### config.mk
export PLATFORM = ihp-sg13g2
export DESIGN_NAME = apb_reg_slave
export DESIGN_NICKNAME = d
export VERILOG_FILES = /design/src/rtl/apb_reg_slave.sv
export SDC_FILE = /design/constraint.sdc
export NUM_CORES = 1
export LEC_CHECK = 0
export CORE_ASPECT_RATIO = 0.8
export CORE_MARGIN = 25
export CORE_UTILIZATION = 50
export CTS_CLUSTER_DIAMETER = 60
export CTS_CLUSTER_SIZE = 7
export DETAILED_ROUTE_END_ITERATION = 7
export DONT_BUFFER_PORTS = 1
export PLACE_DENSITY_LB_ADDON = 0.08
export SETUP_SLACK_MARGIN = 0.15
export SLEW_MARGIN = 20
export SYNTH_ARGS = -nofsm -noshare
export SYNTH_HDL_FRONTEND = slang
export SYNTH_SLANG_ARGS = --single-unit
export TNS_END_PERCENT = 5
### constraint.sdc
create_clock -name HCLK -period 1.3 [get_ports HCLK]
set_clock_uncertainty 0.05 [all_clocks]
set_input_delay 0.065 -clock HCLK [delete_from_list [all_inputs] [get_ports HCLK]]
set_output_delay 0.065 -clock HCLK [all_outputs]
set_load 0.05 [all_outputs]
### src/rtl/apb_reg_slave.sv
// -----------------------------------------------------------------------------
// apb_reg_slave
//
// APB register-file slave fed by an AHB-to-APB bridge. Holds NUM_REGS word
// registers, optionally inserts WAIT_CYCLES wait states per transfer, and
// flags out-of-range or misaligned accesses with PSLVERR.
//
// Optional feature macro: APB_SLV_WAIT_EN
//   defined   : WAIT state and wait counter compiled in, WAIT_CYCLES honoured
//   undefined : every transfer completes in two cycles (setup + access)
//
// Ports:
//   HCLK     in   clock, all logic on the rising edge
//   HRESET   in   synchronous active-high reset
//   PSEL     in   slave select
//   PENABLE  in   access phase
//   PADDR    in   byte address [ADDR_WIDTH]
//   PWRITE   in   1 = write, 0 = read
//   PWDATA   in   write data [DATA_WIDTH]
//   PRDATA   out  registered read data, valid while PREADY=1
//   PREADY   out  registered transfer-complete flag
//   PSLVERR  out  registered error response, valid while PREADY=1
// -----------------------------------------------------------------------------
module apb_reg_slave #(
    parameter int ADDR_WIDTH  = 32,
    parameter int DATA_WIDTH  = 32,
    parameter int NUM_REGS    = 16,
    parameter int WAIT_CYCLES = 2
) (
    input  logic                  HCLK,
    input  logic                  HRESET,
    input  logic                  PSEL,
    input  logic                  PENABLE,
    input  logic [ADDR_WIDTH-1:0] PADDR,
    input  logic                  PWRITE,
    input  logic [DATA_WIDTH-1:0] PWDATA,
    output logic [DATA_WIDTH-1:0] PRDATA,
    output logic                  PREADY,
    output logic                  PSLVERR
);

    localparam int IDX_W = $clog2(NUM_REGS);
    localparam logic [ADDR_WIDTH-1:0] ADDR_LIMIT = ADDR_WIDTH'(NUM_REGS * 4);

    typedef enum logic [1:0] {
        S_IDLE  = 2'd0,
        S_WAIT  = 2'd1,
        S_READY = 2'd2
    } state_t;

    state_t                state_q, state_d;
    logic [IDX_W-1:0]      addr_q;
    logic                  write_q;
    logic                  err_q;
    logic [DATA_WIDTH-1:0] regs [NUM_REGS];

    // Decode of the live bus, only meaningful during a setup cycle.
    logic [IDX_W-1:0]      setup_idx;
    logic                  setup_err;

    // Attributes of the access whose READY outputs are loaded this edge.
    logic [IDX_W-1:0]      rd_idx;
    logic                  rd_err;
    logic                  rd_write;

    logic                  capture;
    logic                  load_ready;
    logic                  commit;

    assign setup_idx = PADDR[IDX_W+1:2];
    assign setup_err = (PADDR >= ADDR_LIMIT) || (PADDR[1:0] != 2'b00);

`ifdef APB_SLV_WAIT_EN
    localparam int CNT_W = (WAIT_CYCLES > 0) ? $clog2(WAIT_CYCLES + 1) : 1;
    logic [CNT_W-1:0] cnt_q, cnt_d;
`endif

    // NOTE: every output of this block gets a default before the case, so no
    // path leaves a signal unassigned and no latch is inferred.
    always_comb begin
        state_d    = state_q;
        capture    = 1'b0;
        load_ready = 1'b0;
        commit     = 1'b0;
        rd_idx     = addr_q;
        rd_err     = err_q;
        rd_write   = write_q;
`ifdef APB_SLV_WAIT_EN
        cnt_d      = cnt_q;
`endif
        case (state_q)
            S_IDLE: begin
                // PSEL&PENABLE without a preceding setup is ignored here.
                if (PSEL && !PENABLE) begin
                    capture  = 1'b1;
                    // Zero-wait entry into READY loads outputs from the live
                    // decode, because the capture registers update on this edge.
                    rd_idx   = setup_idx;
                    rd_err   = setup_err;
                    rd_write = PWRITE;
`ifdef APB_SLV_WAIT_EN
                    if (WAIT_CYCLES > 0) begin
                        state_d = S_WAIT;
                        cnt_d   = CNT_W'(WAIT_CYCLES);
                    end else begin
                        state_d    = S_READY;
                        load_ready = 1'b1;
                    end
`else
                    state_d    = S_READY;
                    load_ready = 1'b1;
`endif
                end
            end
`ifdef APB_SLV_WAIT_EN
            S_WAIT: begin
                if (!PSEL) begin
                    state_d = S_IDLE;
                    cnt_d   = '0;
                end else if (cnt_q == CNT_W'(1)) begin
                    state_d    = S_READY;
                    load_ready = 1'b1;
                    cnt_d      = '0;
                end else begin
                    cnt_d = cnt_q - CNT_W'(1);
                end
            end
`endif
            S_READY: begin
                // Every exit from READY returns to IDLE; only a completed
                // error-free write touches the register file.
                state_d = S_IDLE;
                commit  = PSEL && PENABLE && write_q && !err_q;
            end
            default: state_d = S_IDLE;
        endcase
    end

    // NOTE: sequential state uses non-blocking assignments so every register
    // samples pre-edge values regardless of statement order.
    always_ff @(posedge HCLK) begin
        if (HRESET) begin
            state_q <= S_IDLE;
            addr_q  <= '0;
            write_q <= 1'b0;
            err_q   <= 1'b0;
            PRDATA  <= '0;
            PREADY  <= 1'b0;
            PSLVERR <= 1'b0;
        end else begin
            state_q <= state_d;
            if (capture) begin
                addr_q  <= setup_idx;
                write_q <= PWRITE;
                err_q   <= setup_err;
            end
            // Outputs are non-zero only in READY; they drop back to 0 on the
            // edge that leaves it.
            PREADY  <= load_ready;
            PSLVERR <= load_ready && rd_err;
            PRDATA  <= (load_ready && !rd_write && !rd_err) ? regs[rd_idx] : '0;
        end
    end

`ifdef APB_SLV_WAIT_EN
    always_ff @(posedge HCLK) begin
        if (HRESET) cnt_q <= '0;
        else        cnt_q <= cnt_d;
    end
`endif

    // NOTE: the register file is architecturally visible state that must read
    // as 0 after reset, so it is reset explicitly rather than left as RAM.
    always_ff @(posedge HCLK) begin
        if (HRESET) begin
            for (int i = 0; i < NUM_REGS; i++) regs[i] <= '0;
        end else if (commit) begin
            regs[addr_q] <= PWDATA;
        end
    end

endmodule

==> results by group <==
Detailed routing
  – Starting DRT DRC Count: 1063
  – Vias after detailed routing: 21893
  – DR vias/cell: 5.83
  – DRC violations left: 0
  – Antenna Violating Nets Remaining: 0
  – Wirelength per Cell: 30.5 microns
  – Final WL: 115000 microns
  – DR pass1 iterations: 4

Global routing
  – Grt total ovfl: 0
  – Largest net degree at the start of global routing: 474
  – Vias in the first global route: 22199
  – Total GRT Usage: 0.0999
  – First-pass GRT wire length: 164000 microns
  – Initial antenna violation count: 0

Clock network
  – Root buf cell: buf_16
  – Max clock buf depth: 3
  – Clock transition at the registers of the reported paths: 0.02 ns
  – CTS Sinks: 553
  – Worst skew pair latency: 0.35 ns
  – CTS tree: done
  – Total CTS buffers: 100
  – H-tree depth: 4

Final layout
  – Layout Nets: 3802
  – Layout cell share with drive strength beyond 1: 0.186
  – Area Growth Syn to Fin: 28.5%
  – Post-route insts no fill: 3758
  – Fill cell count: 4906
  – Antenna Cells: 0

Worst hold path
  – WHS Path Cells: 2
  – WHS Endpoint: regs[9][6]
  – Hold Path Class: input pin to flop
  – Hold Path Origin: HRESET

Setup path
  – Worst EP required: 1.43 ns
  – Worst Path Arrival: 1.70 ns
  – Startpoint types: flop
  – R2R setup slack: -0.28 ns
  – Critical R2R Launch: state_q[1]
  – Crit. Startpoint: state_q[1]
  – Worst Path Max Fanout: 6
  – Critical R2R Capture: PRDATA[16]
  – CP Class: flop to flop
  – R2R cell count: 8
  – Critical path endpoint category: flop

Synthesis
  – Syn_area_per_cell: 18.3 sq um
  – Top FF cell, synth: dfrbpq_1
  – Netlist Area Pre-Place: 52600 sq um
  – Synth warnings: 1
  – Register area share after synthesis: 0.515
  – Top-count cell post-synth: dfrbpq_1
  – Synth Register Bits: 553
  – Area contributors post-synth: dfrbpq_1, nand2b_1, o21ai_1
  – Top post-synthesis cells by count: dfrbpq_1, nand2b_1, o21ai_1
  – Synth area leader: dfrbpq_1
  – Top-area cell type share of the netlist area: 0.515
  – Unique masters post-synth: 35
  – Synth Instances: 2874

STA
  – Slew headroom: 0.810
  – Hold slack: -0.0981 ns
  – Final setup viols: 540
  – Final period util: 1.21
  – Final worst slack: -0.279 ns
  – Unrepaired setup endpoints after global routing: true
  – Tmin final: 1.58 ns
  – Endpoints failing hold: 26
  – Slew at the pin with the worst max-slew slack: 0.477 ns
  – Max-fanout violation count: 1
  – Setup total negative slack: -65.26 ns
  – Fin. max-slew vios: 0
  – Max Freq: 0.633 GHz

Die
  – Area of the core: 104000 sq um
  – IO Count: 103
  – Site Rows: 76
  – Die W: 413 microns
  – Die span in y: 340 microns
  – Die area: 140000 sq um
  – Tapcell Cnt: 0
  – Effective utilization at floorplan: 0.506

Placed design
  – Dpl hpwl: 76900 microns
  – Placement Setup Slack: -0.642 ns
  – Placed cells: 3482
  – GP Congestion: 0.513
  – Port Buf Inserts: 0

Outcome
  – Failing checks: negative hold slack, max-fanout violations, negative setup slack
  – Status: finished, violations left

Power
  – Pwr dens: 649 nW/um^2
  – Max IR drop VDD: 13800 uV
  – Total power: 43.9 mW
  – Static Leakage: 2840 nW

Flow run
  – Max Cap Viol: 0
## timing repair
item | 4_1_cts | 5_1_grt
endpoints found under the hold margin | 516 | 0
setup endpoints to repair | 545 | 549
pin swaps | 119 | 22
resized for setup | 247 | 133
setup buffers | 16 | 19
hold buffers | 37 | 0
## worst max-delay path by stage
stage                        to  slack [ns]  cells after the start
global route        regs[7][18]       -0.43                     10
CTS                  PRDATA[10]       -0.30                      9
global placement    regs[6][19]       -0.56                     10
finish               PRDATA[16]       -0.28                      8
detailed placement  regs[6][16]       -0.64                     10
floorplan            PRDATA[21]       -0.03                     11
## layout by cell type, fill, tap and decap left out, types with 15 or more instances in the layout
cell             n
nor2_1          70
dfrbpq_1       551
mux4_1         102
nand2b_1       540
buf_2           79
nand2_1        365
a22oi_1         25
a21oi_1         15
buf_4           27
buf_16         172
dlygate4sd3_1   35
nor4_2          25
o21ai_1        538
buf_1          145
mux2_1          54
nor2_2          21
nand2_2        164
tiehi          553
buf_8          166
## cell type report
class	count	area, sq um	area share
inverter	8	56.2	0.000832
sequential	553	27100	0.401
clock inverter	10	65.3	0.000966
timing repair buffer	508	9240	0.137
multi-input combinational	2009	21900	0.324
clock buffer	117	5220	0.0772
tie	553	4010	0.0594
## state kept, by name, summed over array words and instances, names as in the netlist
signal / count
addr_q: 4
PSLVERR: 1
regs: 512
state_q: 1
err_q: 1
write_q: 1
PRDATA: 32
PREADY: 1
## worst max-delay path: stages, from the launching register on
cell,delay (ns)
dfrbpq_2,0.22
o21ai_1,0.18
nand2_2,0.15
buf_8,0.14
buf_4,0.09
buf_8,0.08
mux4_1,0.21
o21ai_1,0.13
nand3_1,0.17
## routing by layer
metal   routed length (microns)  track usage
Metal2                    59700        0.234
Metal3                    53000        0.170
Metal4                     1940      0.00157
Metal5                        0            0
## where the power goes
part           switching (mW)  internal, mW  total [mW]
clock network            5.80          12.8        18.6
logic                   0.934          1.20        2.14
registers              0.0117          23.1        23.1
total                    6.75          37.1        43.9
## logic make-up after synthesis
| family | Yosys count | share of synthesized area |
|---|---|---|
| simple gates | 1251 | 0.202 |
| other cells | 1 | 0.000138 |
| flops | 553 | 0.515 |
| buf+inv | 311 | 0.0830 |
| mux | 158 | 0.0932 |
| compound gates | 600 | 0.106 |
## stage by stage
step	instance area (sq um)	utilization
final	67600	0.650
after global routing	67600	0.650
after CTS	66000	0.635
after detailed placement	58300	0.561
after global placement	58300	0.561
after floorplan	56900	-
Power figures use the tool's default switching activity.
